[src/rtl/pipeline_hazard_controller_pkg.sv]
// rtl/pipeline_hazard_controller_pkg.sv - shared FSM encoding and constants for the hazard controller
package pipeline_ctrl_pkg;

  typedef enum logic [1:0] {
    RUN       = 2'd0,
    MD_WAIT   = 2'd1,
    EXC_DRAIN = 2'd2
  } ctrl_state_e;

  localparam logic [31:0] EXC_VECTOR_DEF = 32'h8000_0180;
  localparam logic [4:0]  REG_ZERO       = 5'd0;

endpackage

[src/rtl/pipeline_hazard_controller_if.sv]
// rtl/pipeline_hazard_controller_if.sv - pipeline-to-hazard-controller signal bundle
// Optional HAZ_PERF_CNT_EN adds the STALL_CNT/FLUSH_CNT performance outputs.
interface pipeline_hazard_controller_if #(
  parameter int WIDTH_5  = 5,
  parameter int WIDTH_32 = 32
);
  logic [WIDTH_5-1:0]  RS_D;
  logic [WIDTH_5-1:0]  RT_D;
  logic [WIDTH_5-1:0]  RT_E;
  logic [WIDTH_5-1:0]  WRITE_REG_E;
  logic                MEM_TO_REG_E;
  logic                REG_WRITE_E;
  logic                BRANCH_D;
  logic                BRANCH_TAKEN_D;
  logic                MD_START_D;
  logic                MFHILO_D;
  logic                EXC_REQ_M;
  logic [WIDTH_32-1:0] EPC_M;
  logic                PC_EN;
  logic                EN_FD;
  logic                CLR_FD;
  logic                CLR_DE;
  logic                CLR_EM;
  logic                PC_SEL_EXC;
  logic [WIDTH_32-1:0] EXC_PC;
  logic [WIDTH_32-1:0] EPC;
  logic                MD_BUSY;
`ifdef HAZ_PERF_CNT_EN
  logic [31:0]         STALL_CNT;
  logic [31:0]         FLUSH_CNT;
`endif

  // master: the datapath driving stage information
  modport master (
    output RS_D, RT_D, RT_E, WRITE_REG_E, MEM_TO_REG_E, REG_WRITE_E,
           BRANCH_D, BRANCH_TAKEN_D, MD_START_D, MFHILO_D, EXC_REQ_M, EPC_M,
    input  PC_EN, EN_FD, CLR_FD, CLR_DE, CLR_EM, PC_SEL_EXC, EXC_PC, EPC, MD_BUSY
`ifdef HAZ_PERF_CNT_EN
    , input STALL_CNT, FLUSH_CNT
`endif
  );

  // slave: the hazard controller
  modport slave (
    input  RS_D, RT_D, RT_E, WRITE_REG_E, MEM_TO_REG_E, REG_WRITE_E,
           BRANCH_D, BRANCH_TAKEN_D, MD_START_D, MFHILO_D, EXC_REQ_M, EPC_M,
    output PC_EN, EN_FD, CLR_FD, CLR_DE, CLR_EM, PC_SEL_EXC, EXC_PC, EPC, MD_BUSY
`ifdef HAZ_PERF_CNT_EN
    , output STALL_CNT, FLUSH_CNT
`endif
  );
endinterface

[src/rtl/pipeline_hazard_controller_md_busy_counter.sv]
// rtl/pipeline_hazard_controller_md_busy_counter.sv - mul/div busy-cycle counter with load/abort
module md_busy_counter #(
  parameter int MD_LAT = 4,
  localparam int CNT_W = $clog2(MD_LAT) + 1
) (
  input  logic clk,
  input  logic rst_n,
  input  logic load_i,
  input  logic abort_i,
  output logic done_o,
  output logic busy_o
);
  logic [CNT_W-1:0] md_cnt_q, md_cnt_d;
  logic             busy_q, busy_d;

  // abort wins over load so an exception always cancels the unit
  always_comb begin
    md_cnt_d = md_cnt_q;
    busy_d   = busy_q;
    if (abort_i) begin
      md_cnt_d = '0;
      busy_d   = 1'b0;
    end else if (load_i) begin
      md_cnt_d = CNT_W'(MD_LAT - 1);
      busy_d   = 1'b1;
    end else if (busy_q) begin
      if (md_cnt_q == '0) busy_d = 1'b0;
      else md_cnt_d = md_cnt_q - 1'b1;
    end
  end

  always_ff @(posedge clk) begin
    if (!rst_n) begin
      md_cnt_q <= '0;
      busy_q   <= 1'b0;
    end else begin
      md_cnt_q <= md_cnt_d;
      busy_q   <= busy_d;
    end
  end

  assign done_o = busy_q && (md_cnt_q == '0);
  assign busy_o = busy_q;
endmodule

[src/rtl/pipeline_hazard_controller.sv]
// rtl/pipeline_hazard_controller.sv - load-use/branch/mul-div stall and exception flush control
// Optional HAZ_PERF_CNT_EN adds saturating stall/flush counters.
module pipeline_hazard_controller
  import pipeline_ctrl_pkg::*;
#(
  parameter int                   WIDTH_5    = 5,
  parameter int                   WIDTH_32   = 32,
  parameter int                   MD_LAT     = 4,
  parameter logic [WIDTH_32-1:0]  EXC_VECTOR = WIDTH_32'(EXC_VECTOR_DEF)
) (
  input  logic                          clk,
  input  logic                          rst_n,
  pipeline_hazard_controller_if.slave   bus
);
  localparam logic [WIDTH_5-1:0] ZERO = WIDTH_5'(REG_ZERO);

  ctrl_state_e         state_q, state_d;
  logic [WIDTH_32-1:0] epc_q, epc_d;
  logic lw_haz, br_haz, md_haz, stall, exc_take, br_flush;
  logic md_load, md_done, md_busy;
  logic pc_en, en_fd, clr_fd, clr_de, clr_em, pc_sel;

  assign lw_haz = bus.MEM_TO_REG_E && (bus.RT_E != ZERO) &&
                  ((bus.RT_E == bus.RS_D) || (bus.RT_E == bus.RT_D));
  assign br_haz = bus.BRANCH_D && bus.REG_WRITE_E && (bus.WRITE_REG_E != ZERO) &&
                  ((bus.WRITE_REG_E == bus.RS_D) || (bus.WRITE_REG_E == bus.RT_D));
  assign md_haz = (state_q == MD_WAIT) && (bus.MFHILO_D || bus.MD_START_D);
  assign stall  = lw_haz || br_haz || md_haz;

  // the drain cycle ignores a second exception from the flushed slot
  assign exc_take = rst_n && bus.EXC_REQ_M && (state_q != EXC_DRAIN);
  assign br_flush = rst_n && !exc_take && !stall && bus.BRANCH_D && bus.BRANCH_TAKEN_D;
  assign md_load  = rst_n && (state_q == RUN) && bus.MD_START_D && !stall && !exc_take;

  md_busy_counter #(.MD_LAT(MD_LAT)) u_md_cnt (
    .clk     (clk),
    .rst_n   (rst_n),
    .load_i  (md_load),
    .abort_i (exc_take),
    .done_o  (md_done),
    .busy_o  (md_busy)
  );

  always_comb begin
    state_d = state_q;
    epc_d   = epc_q;
    pc_en   = 1'b1;
    en_fd   = 1'b1;
    clr_fd  = 1'b0;
    clr_de  = 1'b0;
    clr_em  = 1'b0;
    pc_sel  = 1'b0;
    if (rst_n) begin
      if (exc_take) begin
        clr_fd = 1'b1;
        clr_de = 1'b1;
        clr_em = 1'b1;
        pc_sel = 1'b1;
      end else if (stall) begin
        pc_en  = 1'b0;
        en_fd  = 1'b0;
        clr_de = 1'b1;
      end else if (br_flush) begin
        clr_fd = 1'b1;
      end
      case (state_q)
        RUN:       if (exc_take) state_d = EXC_DRAIN;
                   else if (md_load) state_d = MD_WAIT;
        MD_WAIT:   if (exc_take) state_d = EXC_DRAIN;
                   else if (md_done) state_d = RUN;
        EXC_DRAIN: state_d = RUN;
        default:   state_d = RUN;
      endcase
      if (exc_take) epc_d = bus.EPC_M;
    end
  end

  always_ff @(posedge clk) begin
    if (!rst_n) begin
      state_q <= RUN;
      epc_q   <= '0;
    end else begin
      state_q <= state_d;
      epc_q   <= epc_d;
    end
  end

  assign bus.PC_EN      = pc_en;
  assign bus.EN_FD      = en_fd;
  assign bus.CLR_FD     = clr_fd;
  assign bus.CLR_DE     = clr_de;
  assign bus.CLR_EM     = clr_em;
  assign bus.PC_SEL_EXC = pc_sel;
  assign bus.EXC_PC     = EXC_VECTOR;
  assign bus.EPC        = epc_q;
  assign bus.MD_BUSY    = rst_n && md_busy;

`ifdef HAZ_PERF_CNT_EN
  logic [31:0] stall_cnt_q, flush_cnt_q;

  always_ff @(posedge clk) begin
    if (!rst_n) begin
      stall_cnt_q <= '0;
      flush_cnt_q <= '0;
    end else begin
      if (stall && !exc_take && (stall_cnt_q != '1)) stall_cnt_q <= stall_cnt_q + 1'b1;
      if ((exc_take || br_flush) && (flush_cnt_q != '1)) flush_cnt_q <= flush_cnt_q + 1'b1;
    end
  end

  assign bus.STALL_CNT = stall_cnt_q;
  assign bus.FLUSH_CNT = flush_cnt_q;
`endif
endmodule

[src/flat_wrapper.sv]
// flat-port wrapper written by rule: the top's interface ports become plain ports
module pipeline_hazard_controller_flat import pipeline_ctrl_pkg::*;
#(
  parameter int                   WIDTH_5    = 5,
  parameter int                   WIDTH_32   = 32,
  parameter int                   MD_LAT     = 4,
  parameter logic [WIDTH_32-1:0]  EXC_VECTOR = WIDTH_32'(EXC_VECTOR_DEF)
)
  (clk, rst_n, bus_RS_D, bus_RT_D, bus_RT_E, bus_WRITE_REG_E, bus_MEM_TO_REG_E, bus_REG_WRITE_E, bus_BRANCH_D, bus_BRANCH_TAKEN_D, bus_MD_START_D, bus_MFHILO_D, bus_EXC_REQ_M, bus_EPC_M, bus_PC_EN, bus_EN_FD, bus_CLR_FD, bus_CLR_DE, bus_CLR_EM, bus_PC_SEL_EXC, bus_EXC_PC, bus_EPC, bus_MD_BUSY);
  pipeline_hazard_controller_if #(.WIDTH_5(WIDTH_5), .WIDTH_32(WIDTH_32)) bus_i ();
  input  logic clk;
  input  logic rst_n;
  input wire logic [$bits(bus_i.RS_D)-1:0] bus_RS_D;
  input wire logic [$bits(bus_i.RT_D)-1:0] bus_RT_D;
  input wire logic [$bits(bus_i.RT_E)-1:0] bus_RT_E;
  input wire logic [$bits(bus_i.WRITE_REG_E)-1:0] bus_WRITE_REG_E;
  input wire logic [$bits(bus_i.MEM_TO_REG_E)-1:0] bus_MEM_TO_REG_E;
  input wire logic [$bits(bus_i.REG_WRITE_E)-1:0] bus_REG_WRITE_E;
  input wire logic [$bits(bus_i.BRANCH_D)-1:0] bus_BRANCH_D;
  input wire logic [$bits(bus_i.BRANCH_TAKEN_D)-1:0] bus_BRANCH_TAKEN_D;
  input wire logic [$bits(bus_i.MD_START_D)-1:0] bus_MD_START_D;
  input wire logic [$bits(bus_i.MFHILO_D)-1:0] bus_MFHILO_D;
  input wire logic [$bits(bus_i.EXC_REQ_M)-1:0] bus_EXC_REQ_M;
  input wire logic [$bits(bus_i.EPC_M)-1:0] bus_EPC_M;
  output wire logic [$bits(bus_i.PC_EN)-1:0] bus_PC_EN;
  output wire logic [$bits(bus_i.EN_FD)-1:0] bus_EN_FD;
  output wire logic [$bits(bus_i.CLR_FD)-1:0] bus_CLR_FD;
  output wire logic [$bits(bus_i.CLR_DE)-1:0] bus_CLR_DE;
  output wire logic [$bits(bus_i.CLR_EM)-1:0] bus_CLR_EM;
  output wire logic [$bits(bus_i.PC_SEL_EXC)-1:0] bus_PC_SEL_EXC;
  output wire logic [$bits(bus_i.EXC_PC)-1:0] bus_EXC_PC;
  output wire logic [$bits(bus_i.EPC)-1:0] bus_EPC;
  output wire logic [$bits(bus_i.MD_BUSY)-1:0] bus_MD_BUSY;
  assign bus_i.RS_D = bus_RS_D;
  assign bus_i.RT_D = bus_RT_D;
  assign bus_i.RT_E = bus_RT_E;
  assign bus_i.WRITE_REG_E = bus_WRITE_REG_E;
  assign bus_i.MEM_TO_REG_E = bus_MEM_TO_REG_E;
  assign bus_i.REG_WRITE_E = bus_REG_WRITE_E;
  assign bus_i.BRANCH_D = bus_BRANCH_D;
  assign bus_i.BRANCH_TAKEN_D = bus_BRANCH_TAKEN_D;
  assign bus_i.MD_START_D = bus_MD_START_D;
  assign bus_i.MFHILO_D = bus_MFHILO_D;
  assign bus_i.EXC_REQ_M = bus_EXC_REQ_M;
  assign bus_i.EPC_M = bus_EPC_M;
  assign bus_PC_EN = bus_i.PC_EN;
  assign bus_EN_FD = bus_i.EN_FD;
  assign bus_CLR_FD = bus_i.CLR_FD;
  assign bus_CLR_DE = bus_i.CLR_DE;
  assign bus_CLR_EM = bus_i.CLR_EM;
  assign bus_PC_SEL_EXC = bus_i.PC_SEL_EXC;
  assign bus_EXC_PC = bus_i.EXC_PC;
  assign bus_EPC = bus_i.EPC;
  assign bus_MD_BUSY = bus_i.MD_BUSY;
  pipeline_hazard_controller #(.WIDTH_5(WIDTH_5), .WIDTH_32(WIDTH_32), .MD_LAT(MD_LAT), .EXC_VECTOR(EXC_VECTOR)) u_core (.clk(clk), .rst_n(rst_n), .bus(bus_i));
endmodule
[config.mk]
export PLATFORM = asap7
export DESIGN_NAME = pipeline_hazard_controller_flat
export DESIGN_NICKNAME = d
export VERILOG_FILES = /design/src/rtl/pipeline_hazard_controller_pkg.sv /design/src/rtl/pipeline_hazard_controller_if.sv /design/src/rtl/pipeline_hazard_controller_md_busy_counter.sv /design/src/rtl/pipeline_hazard_controller.sv /design/src/flat_wrapper.sv
export SDC_FILE = /design/constraint.sdc
export NUM_CORES = 1
export LEC_CHECK = 0
export ABC_AREA = 1
export BUFFER_PORTS_ARGS = -buffer_cell BUFx2_ASAP7_75t_R
export CAP_MARGIN = 40
export CORE_MARGIN = 2.5
export CORE_UTILIZATION = 44
export CORNER = TC
export CTS_BUF_LIST = BUFx4_ASAP7_75t_R BUFx8_ASAP7_75t_R
export DETAILED_ROUTE_END_ITERATION = 12
export MAX_ROUTING_LAYER = M5
export PLACE_DENSITY = 0.8
export SLEW_MARGIN = 20
export SYNTH_ARGS = -nofsm -noshare
export SYNTH_HDL_FRONTEND = slang
export SYNTH_SLANG_ARGS = --single-unit
[constraint.sdc]
# times in ps, capacitances in fF
create_clock -name clk -period 350 [get_ports clk]
set_input_delay 52.5 -clock clk [delete_from_list [all_inputs] [get_ports clk]]
set_output_delay 52.5 -clock clk [all_outputs]
set_load 1 [all_outputs]
==> impl_results.md, run 1 <==
* Cell-by-cell trace of the critical path: INVx1 -> OA211x2 -> AOI21x1 -> NAND2x1 -> AO21x2 -> BUFx2
* Slowest CP cell: DFFHQNx1
* Gr usage total at 6.99%
* Max Slew Vio Count at 0
* Pint at 0.000214 W
* Max Clk Rate at a little over 3 GHz
* Syn. warnings at 1
* Sequential fraction of the synthesis area at 38.9%
* IO buf count at 99
* Leak Pwr at 29.3 nW
* Worst Hold Class: in -> reg
* Fin crit period at around 330 ps
* Pre-antenna DRT Iters at 2
* Initial core utilization at 45.6%
* Multi-input gate area at 12.4 um^2
* Count of state elements after synthesis at 38
* Final Util at 58.4%
* Die area at 170 um^2
* Fillers at 336
* Final worst-path cycle share at about 93%
* H-tree levels at 2
* FF/Latch Area at 11.1 um^2
* RD Place Congestion at 0.586
* Synth unique cells at 29
* Final HPWL DP at 719 um
* Hold Violations, Final at 0
* Nets at 380
* Avg Vias per Cell at just under 6
* Post-synthesis cell count at 224
* Post-CTS Hold Buffers at 0
* GRT overflow at 0
* Avg Inst Size Synth at 0.127 um^2
* Setup ws final at 24.5 ps
* Worst path max stage delay at 70 ps
* Crit Path Category: reg -> out
* Cell Count, Final, Fillers Out at roughly 380
* Number of global-route vias before repair at 2096
* CTS buffer count at 5
* Leading area contributor after synthesis: DFFHQNx1
* Status: finished clean
* Crit path buffers/inverters at 2
* Critical Path RT at 298 ps
* Pre-CTS setup slack at 51.1 ps
* CTS resizes at 0
* Via Count at 2217
* Core footprint at ~63 um^2
* Clock transition at path regs at roughly 22 ps
* Max-cap violations at 0
* Largest net degree at the start of global routing at 35
* Max Buffers Root-to-Sink at 2
* Number of DRC markers in iteration 0 at 38
* Final setup fails at 0
* Cell Pwr Density at 7960 mW/mm^2
* Crit path max-delay family: compound AO/OA/AOI/OAI gates
* Net switching power at 0.0000771 W
* Area delta synth->final at 28.2%
* Residual DRC at 0
* Row count at 29
* Crit-path max FO at 4
* GR M2 Demand/Resource at 9.09%
* Clock power frac at 26.4%
* Ant diodes at 0
* Clock Skew at 3.11 ps
* Mapped Area at 28.5 um^2
* RSZ-0062 raised after global routing: false
* Power, Total at 0.000291 W
* Actual slew at the worst max-slew pin at roughly 66 ps
* Worst skew pair latency at 54 ps
* Combinational power share at 24.5%
* Maximum vdd drop at 1.52 mV
* Final TNS setup at 0 ps
* Avg WL per Cell at 2.15 um
* Clk sinks at 38
* Clock Tree Root: BUFx4
* Number of nets with antenna violations after routing at 0
* Startpoint types: flip-flop
* Placed Cells incl. Taps at between 300 and 400
* First-pass GRT wire length at 1.10 mm
* GRT M4 Usage at under 10%
* Die X at 13.0 um
* Crit. End Element: output pin
* TritonCTS clock tree: built
* Switching Fraction at 26.5%
* Die height at about 13 um
* Grt M3 use at 8.97%
* Top cells by area, synth: DFFHQNx1 (39%), AO32x1 (13%), BUFx2 (11%)
* WL final at 813 um
* GRT busiest layer: M2
* Arr. time, crit path at around 270 ps
* Seq pwr share at 49.1%
* Share of cells above drive strength 1 at 45.9%
* Slew margin rel. at between 70% and 80%
* IO Count at 132
* Top-area cell type share of the netlist area at ~40%
* Postcts setup bufs at 0
==> power by group through the flow <==
stage / clock [W] / combinational [W] / sequential [W]
floorplan: 0 / 0.0000498 / 0.000148
global placement: 0 / 0.0000709 / 0.000148
detailed placement: 0 / 0.0000716 / 0.000148
CTS: 0.0000783 / 0.0000717 / 0.000143
global route: 0.0000820 / 0.0000758 / 0.000143
finish: 0.0000768 / 0.0000713 / 0.000143
==> synth_stat cells <==
cell type and instances:
AND2x2 3, AND2x4 3, AND3x1 5, AND4x2 1
AO21x1 1, AO21x2 1, AO32x1 32, AOI21x1 5
AOI22x1 1, BUFx2 43, DFFHQNx1 38, INVx1 40
INVx2 1, NAND2x1 3, NAND2x2 1, NAND3x1 3
NAND3x2 1, NOR2x1 8, NOR2x2 1, NOR3x1 1
OA211x2 2, OA21x2 3, OAI21x1 2, OR4x1 2
OR4x2 1, TIEHIx1 1, TIELOx1 1, XNOR2x2 6
XOR2x2 14
==> cells by family (layout without fill, tap and decap cells) <==
| family | Yosys count | count (layout) | share of synthesized area [%] |
|---|---|---|---|
| buf+inv | 84 | 150 | 17.3 |
| compound gates | 47 | 47 | 19.0 |
| flops | 38 | 38 | 38.9 |
| simple gates | 33 | 33 | 13.2 |
| xor+xnor | 20 | 20 | 11.3 |
| other cells | 2 | 32 | 0.307 |
==> final cells by class <==
class	count	share of cell area (%)
Multi-Input combinational cell	100	33.9
Sequential cell	38	30.3
Timing Repair Buffer	101	20.2
Inverter	41	4.95
Tap cell	58	4.63
Tie cell	32	3.83
Clock buffer	7	1.95
Clock inverter	1	0.199
==> registers in the layout, indices dropped and copies added, names as in the netlist <==
signal and count:
u_core.state_q 2, u_core.bus.EPC 32, u_core.u_md_cnt.md_cnt_q 3, u_core.u_md_cnt.busy_o 1
==> per-stage QoR <==
step | hold WS [ps] | instance area, um^2
final | 15.3 | 36.6
after global routing | 12.2 | 36.6
after detailed placement | 62.9 | 35.8
after global placement | 62.2 | 35.8
after CTS | 13.6 | 36.6
after floorplan | 55.1 | 29.8
==> cell usage in the layout, fill, tap and decap left out, drive strengths merged, types with 5 or more instances in the layout <==
| cell | netlist | routed |
|---|---|---|
| AND2 | 6 | 6 |
| AND3 | 5 | 5 |
| AO32 | 32 | 32 |
| AOI21 | 5 | 5 |
| BUF | 43 | 108 |
| DFFHQN | 38 | 38 |
| INV | 41 | 42 |
| NOR2 | 9 | 9 |
| TIELO | 1 | 29 |
| XNOR2 | 6 | 6 |
| XOR2 | 14 | 14 |
==> final timing paths <==
path / start / endpoint / slack [ps] / cells past startpoint
worst min-delay path: bus_EXC_REQ_M / u_core.state_q[1] / 15 / 2
worst max register to register: u_core.state_q[1] / u_core.u_md_cnt.busy_o / 104 / 7
worst min register to register: u_core.bus.EPC[23] / u_core.bus.EPC[23] / 63 / 2
worst max-delay path: u_core.state_q[0] / bus_CLR_DE / 25 / 6
==> per-layer routing <==
metal | wire, um | up-vias | part of all wire [%]
M3 | 292 | 204 | 36
M4 | 181 | 71 | 22
M7 | 0 | - | 0
M1 | - | 875 | -
M5 | 95 | 0 | 12
M6 | 0 | 0 | 0
M2 | 243 | 1067 | 30
(Power assumes the default switching activity.)
==> inputs of run 2 (changes only) <==
--- a/config.mk
+++ b/config.mk
@@ -6,15 +6,14 @@
 export NUM_CORES = 1
 export LEC_CHECK = 0
 export ABC_AREA = 1
-export BUFFER_PORTS_ARGS = -buffer_cell BUFx2_ASAP7_75t_R
 export CAP_MARGIN = 40
 export CORE_MARGIN = 2.5
 export CORE_UTILIZATION = 44
 export CORNER = TC
 export CTS_BUF_LIST = BUFx4_ASAP7_75t_R BUFx8_ASAP7_75t_R
 export DETAILED_ROUTE_END_ITERATION = 12
+export DONT_BUFFER_PORTS = 1
 export MAX_ROUTING_LAYER = M5
-export PLACE_DENSITY = 0.8
 export SLEW_MARGIN = 20
 export SYNTH_ARGS = -nofsm -noshare
 export SYNTH_HDL_FRONTEND = slang
==> run 2 against run 1 <==
Sequential cell count unchanged. Sequential share of layout area increased by 6.5 points. Cell count decreased by 24%. Worst setup slack improved by 17 ps.
==> impl_results.md, run 2 (synthesized netlist as in run 1, its figures left out) <==
* Clock Skew at 2.75 ps (-0.368 ps)
* Crit-path max FO at 4 (unchanged)
* Largest net degree at the start of global routing at 35 (unchanged)
* Hold Violations, Final at 0 (unchanged)
* Fillers at 354 (+5.4%)
* Via Count at 1834 (-17%)
* Gr usage total at 6.53% (-0.46 points)
* IO buf count at 0 (-100%)
* Worst skew pair latency at 54 ps (about the same)
* IO Count at 132 (unchanged)
* WL M2 at 185 um (-24%)
* Ant diodes at 0 (unchanged)
* Arr. time, crit path at 256 ps (-17 ps)
* Share of cells above drive strength 1 at 25.1% (-21 points)
* Pint at 0.000199 W (-6.8%)
* Actual slew at the worst max-slew pin at 71.1 ps (+4.85 ps)
* Crit. End Element: output pin
* Startpoint types: flip-flop
* Nets at 291 (-23%)
* FF/Latch Area at 11.1 um^2 (unchanged)
* Avg Vias per Cell at 6.35 (+8.2%)
* Cell Count, Final, Fillers Out at 289 (-24%)
* H-tree levels at 2 (unchanged)
* TritonCTS clock tree: built
* M4 wire length at 192 um (+6.1%)
* Number of nets with antenna violations after routing at 0 (unchanged)
* Leak Pwr at 22.0 nW (-25%)
* Clock transition at path regs at 22 ps (about the same)
* Net switching power at 0.0000697 W (-9.6%)
* Worst Hold Class: in -> reg
* Crit Path Category: reg -> out
* Critical Path RT at 298 ps (about the same)
* Final HPWL DP at 655 um (-9.0%)
* CTS buffer count at 5 (unchanged)
* Residual DRC at 0 (unchanged)
* Clk sinks at 38 (unchanged)
* Final worst-path cycle share at 88.0% (-5.0 points)
* Cell Pwr Density at 8950 mW/mm^2 (+12%)
* Placed Cells incl. Taps at 271 (-27%)
* Clock power frac at 28.6% (+2.2 points)
* WL final at 749 um (-7.9%)
* RD Place Congestion at 0.550 (-6.2%)
* Die height at 13.0 um (unchanged)
* Number of global-route vias before repair at 1756 (-16%)
* Maximum vdd drop at 1.78 mV (+17%)
* Switching Fraction at 25.9% (-0.61 points)
* Initial core utilization at 45.6% (unchanged)
* Max Buffers Root-to-Sink at 2 (unchanged)
* WL M3 at 271 um (-7.2%)
* Core footprint at 62.6 um^2 (unchanged)
* FF-to-FF setup slack at 101 ps (-3 ps)
* Max Slew Vio Count at 0 (unchanged)
* Final TNS setup at 0 ps (unchanged)
* Die X at 13.0 um (unchanged)
* Slew margin rel. at 77.8% (-1.5 points)
* Fin crit period at 308 ps (-17.5 ps)
* Max Clk Rate at 3.25 GHz (+5.7%)
* Most frequent cells in the layout: INVx1 (40), DFFHQNx1 (38), AO32x1 (32)
* First-pass GRT wire length at 1.03 mm (-6.8%)
* Final setup fails at 0 (unchanged)
* Status: finished clean
* Pre-antenna DRT Iters at 3 (+1)
* RSZ-0062 raised after global routing: false
* Avg WL per Cell at 2.59 um (+20%)
* Number of DRC markers in iteration 0 at 53 (+39%)
* Fin Hold WS at 2.37 ps (-13.0 ps)
* Max-cap violations at 0 (unchanged)
* Largest register FFs at 32 (unchanged)
* GRT overflow at 0 (unchanged)
* Multi-input gate area at 12.4 um^2 (unchanged)
* Row count at 29 (unchanged)
* Area delta synth->final at 5.47%
* Seq pwr share at 53.0% (+3.9 points)
* Clock Tree Root: BUFx4
* Combinational power share at 18.3% (-6.2 points)
* CTS resizes at 0 (unchanged)
* Die area at 170 um^2 (unchanged)
* Most common cell after layout, fill and taps aside: INVx1
run 2: cell types whose count changed in the layout (fill, tap and decap cells not counted):
| cell | delta |
|---|---|
| BUFx2 | -89 |
run 2: per-layer routing:
| layer | GRT usage [%] | part of all wire [%] |
|---|---|---|
| M2 | 7.13 | 25 |
| M3 | 8.07 | 36 |
| M4 | 6.55 | 26 |
| M5 | 3.77 | 13 |
| M6 | - | 0 |
| M7 | - | 0 |
run 2: power groups by stage:
stage / clock, W / combinational [W] / sequential [W]
after CTS: 0.0000790 / 0.0000482 / 0.000143
after floorplan: 0 / 0.0000498 / 0.000148
after detailed placement: 0 / 0.0000477 / 0.000148
after global routing: 0.0000828 / 0.0000530 / 0.000143
final: 0.0000770 / 0.0000493 / 0.000143
after global placement: 0 / 0.0000475 / 0.000148
run 2: cell type report:
type	count	share of cell area (%)
Multi-Input combinational cell	100	41.2
Clock buffer	7	2.38
Sequential cell	38	36.9
Inverter	41	6.01
Tie cell	32	4.66
Clock inverter	1	0.242
Tap cell	58	5.63
Timing Repair Buffer	12	3.01
run 2: worst max-delay path, stage by stage, from the launching register on:
cell and delay, ps:
DFFHQNx1 70, INVx1 12, OA211x2 38, AOI21x1 25, NAND2x1 22, AO21x2 32
run 2: timing repair:
action / CTS / global route
endpoints found under the setup margin: 0 / 0
setup buffers: 0 / 0
hold buffers: 2 / 8
hold endpoints to repair: 1 / 8
run 2: path summary, 6_finish.rpt:
path / to / startpoint / cells after the start
setup / recovery: bus_CLR_DE / u_core.state_q[0] / 5
hold / removal: u_core.bus.EPC[6] / bus_EPC_M[6] / 1
setup reg to reg: u_core.u_md_cnt.busy_o / u_core.state_q[1] / 7
hold reg to reg: u_core.bus.EPC[11] / u_core.bus.EPC[11] / 2
run 2: through the flow:
step,instance area (um^2),setup slack [ps],utilization [%],total power (W)
finish,30.1,42.0,48.0,0.000269
global placement,28.5,90.2,45.6,0.000195
detailed placement,28.5,89.3,45.6,0.000196
global route,30.1,30.6,48.0,0.000279
CTS,29.5,38.8,47.1,0.000270
floorplan,29.8,89.5,-,0.000197
==> inputs of run 3 (changes only) <==
--- a/config.mk
+++ b/config.mk
@@ -5,7 +5,6 @@
 export SDC_FILE = /design/constraint.sdc
 export NUM_CORES = 1
 export LEC_CHECK = 0
-export ABC_AREA = 1
 export CAP_MARGIN = 40
 export CORE_MARGIN = 2.5
 export CORE_UTILIZATION = 44
==> run 3 against run 2 <==
Clock skew is 0.67 ps higher. Critical endpoint is now bus_PC_EN. Largest power group unchanged. Synthesized cell count is 5.4% lower. Wire length is 0.40% higher. Power is 1.0% lower. Critical path type unchanged.
==> impl_results.md, run 3 <==
* Final HPWL DP at 614 um (-6.2%)
* Avg WL per Cell at 2.52 um (-2.6%)
* Max Slew Vio Count at 0 (unchanged)
* Pre-CTS setup slack at 89.4 ps (+0.174 ps)
* Leading area contributor after synthesis: DFFHQNx1
* Slew margin rel. at 66.9% (-11 points)
* Xor-xnor portion of the synthesized cell area at 11.8% (+0.50 points)
* Status: finished clean
* Post-synthesis cell count at 212 (-5.4%)
* Crit. End Element: output pin
* Worst path max stage delay at 61 ps (-9 ps)
* Crit Path Category: reg -> out
* RD Place Congestion at 0.533 (-3.2%)
* Die height at 12.9 um (-1.3%)
* Clock transition at path regs at 23 ps (about the same)
* Combinational power share at 16.8% (-1.5 points)
* Share of cells above drive strength 1 at 29.8% (+4.6 points)
* Worst Hold Class: in -> reg
* Cell Pwr Density at 8730 mW/mm^2 (-2.4%)
* Area share of fa/ha/maj cells after synthesis at 0% (unchanged)
* Worst skew pair latency at 56 ps (about the same)
* Die X at 12.9 um (-1.3%)
* Maximum vdd drop at 1.87 mV (+5.1%)
* Slowest CP cell: DFFHQNx1
* Cell-by-cell trace of the critical path: INVx1 -> OA211x2 -> INVx1 -> AND3x2 -> OR2x4
* Pint at 0.000199 W (-0.14%)
* Post-synthesis compound-gate area fraction at 20.4% (+1.4 points)
* Max Clk Rate at 3.30 GHz (+1.7%)
* Power, Total at 0.000266 W (-1.0%)
* Seq pwr share at 53.1% (about the same)
* TritonCTS clock tree: built
* Max-cap violations at 0 (unchanged)
* Clk sinks at 38 (unchanged)
* Count of state elements after synthesis at 38 (unchanged)
* Synth unique cells at 27 (-6.9%)
* Net switching power at 0.0000673 W (-3.4%)
* CTS buffer count at 5 (unchanged)
* H-tree levels at 2 (unchanged)
* Most common cell after layout, fill and taps aside: INVx1
* Largest net degree at the start of global routing at 37 (+5.7%)
* Hold Violations, Final at 0 (unchanged)
* Clock Skew at 3.42 ps (+0.673 ps)
* Arr. time, crit path at 250 ps (-5 ps)
* Startpoint types: flip-flop
* Number of nets with antenna violations after routing at 0 (unchanged)
* RSZ-0062 raised after global routing: false
* Die area at 166 um^2 (-2.6%)
* Avg Vias per Cell at 5.94 (-6.5%)
* Max Buffers Root-to-Sink at 2 (unchanged)
* Synth cell count leaders: BUFx2 (40), INVx1 (40), DFFHQNx1 (38)
* Row count at 28 (-3.4%)
* WL final at 752 um (+0.40%)
* Asr flop ratio synth at 0% (unchanged)
* Final worst-path cycle share at 86.6% (-1.4 points)
* M4 wire length at 149 um (-22%)
* Final setup fails at 0 (unchanged)
* WL M2 at 216 um (+17%)
* Area delta synth->final at 11.8%
* Syn. warnings at 1 (unchanged)
* Crit-path max FO at 4 (unchanged)
* Core footprint at 59.2 um^2 (-5.4%)
* Top cells by area, synth: DFFHQNx1 (41%), AO22x1 (15%), BUFx2 (11%)
* Final TNS setup at 0 ps (unchanged)
* Simple-Gate Fraction of Synth Area at 9.83% (-3.4 points)
* CP most frequent cell: INVx1
* Residual DRC at 0 (unchanged)
* Most frequent cells in the layout: INVx1 (40), DFFHQNx1 (38), AO22x1 (32)
* Mapped Area at 27.3 um^2 (-4.2%)
* Leak Pwr at 22.0 nW (-0.12%)
* Sequential fraction of the synthesis area at 40.6% (+1.7 points)
* Number of DRC markers in iteration 0 at 33 (-38%)
* Pre-antenna DRT Iters at 4 (+1)
* FF-to-FF setup slack at 119 ps (+18 ps)
* Most common flop cell mapped by yosys: DFFHQNx1
* Gr usage total at 6.73% (+0.20 points)
* Ant diodes at 0 (unchanged)
* IO buf count at 0 (unchanged)
* Switching Fraction at 25.3% (-0.64 points)
* Clock Tree Root: BUFx4
* WL M3 at 273 um (+0.74%)
* Largest family of logic cells by synthesized area: compound AO/OA/AOI/OAI gates
* Actual slew at the worst max-slew pin at 106 ps (+34.7 ps)
* Top-area cell type share of the netlist area at 40.6% (+1.7 points)
* First-pass GRT wire length at 1.04 mm (+0.68%)
* Nets at 302 (+3.8%)
* Largest register FFs at 32 (unchanged)
* Setup ws final at 47.0 ps (+5.05 ps)
* Clock power frac at 30.1% (+1.5 points)
* Via Count at 1769 (-3.5%)
* Critical Path RT at 298 ps (about the same)
* Avg Inst Size Synth at 0.129 um^2 (+1.2%)
* GRT overflow at 0 (unchanged)
* Initial core utilization at 46.1% (+0.56 points)
* Fin crit period at 303 ps (-5.05 ps)
* IO Count at 132 (unchanged)
* Number of global-route vias before repair at 1679 (-4.4%)
==> run 3: cell types whose count changed in the layout (fill, tap and decap cells not counted), sizes merged, moves of 2 or more <==
cell,change
AO21,+2
OR4,-2
XNOR2,+4
OR5,+5
XOR2,-4
AND2,-4
AO22,+32
AO32,-31
BUF,+19
AND3,+2
AOI21,-4
AND5,+2
NAND3,-4
NOR2,-6
==> run 3: cell families (layout without fill, tap and decap cells) <==
kind of cell              after synthesis  count (layout)
buffers and inverters                  80              80
AOI/OAI and AO/OA                      45              45
DFF                                    38              38
and+or+nand+nor                        27              27
xor gates and xnor gates               20              20
other                                   2              32
==> run 3: repair_timing <==
action	in CTS	in global routing
setup buffers	0	0
endpoints found under the hold margin	20	10
gates resized for setup	0	0
hold buffers	21	10
==> run 3: final timing paths <==
check,from,to,cells after the start
max reg2reg,u_core.state_q[0],u_core.bus.EPC[26],4
max,u_core.state_q[0],bus_PC_EN,5
min reg2reg,u_core.bus.EPC[0],u_core.bus.EPC[0],2
min,bus_EPC_M[29],u_core.bus.EPC[29],1
==> run 3: metrics by stage <==
stage | instance area, um^2 | hold WS, ps | util [%] | instances
after floorplan | 28.6 | 55.1 | - | 242
after global placement | 27.4 | 56.2 | 46.3 | 259
after detailed placement | 27.4 | 56.2 | 46.3 | 259
after CTS | 29.8 | 0.0409 | 50.3 | 288
after global routing | 30.5 | 0.0603 | 51.5 | 298
final | 30.5 | 2.25 | 51.5 | 298
==> run 3: cell type report <==
type | instances | area [um^2]
clock buffers | 6 | 0.685
clock inverters | 2 | 0.146
fillers | 289 | 28.7
inverters | 40 | 1.75
multi-input cells | 92 | 11.5
flip-flops and latches | 38 | 11.1
well taps | 56 | 1.63
tie cells | 32 | 1.40
repair buffers | 32 | 2.35
==> run 3: routing by layer <==
layer / GRT usage [%] / vias to the layer above / share of wire [%]
M1: - / 695 / -
M4: 5.58 / 79 / 20
M3: 8.46 / 174 / 36
M7: - / - / 0
M6: - / 0 / 0
M2: 7.97 / 821 / 29
M5: 4.15 / 0 / 15
==> run 3: power by group through the flow <==
stage / clock [W] / sequential (W) / combinational, W
3_3_place_gp: 0 / 0.000147 / 0.0000391
6_report: 0.0000803 / 0.000141 / 0.0000446
4_1_cts: 0.0000829 / 0.000141 / 0.0000431
2_1_floorplan: 0 / 0.000146 / 0.0000416
5_1_grt: 0.0000862 / 0.000142 / 0.0000482
3_5_place_dp: 0 / 0.000147 / 0.0000391
==> run 3: worst max-delay path, delay by kind of cell, from the launching register on <==
kind,cells,cell delay [ps]
compound gates,1,39
simple gates,2,65
buf+inv,2,30
flops,1,61
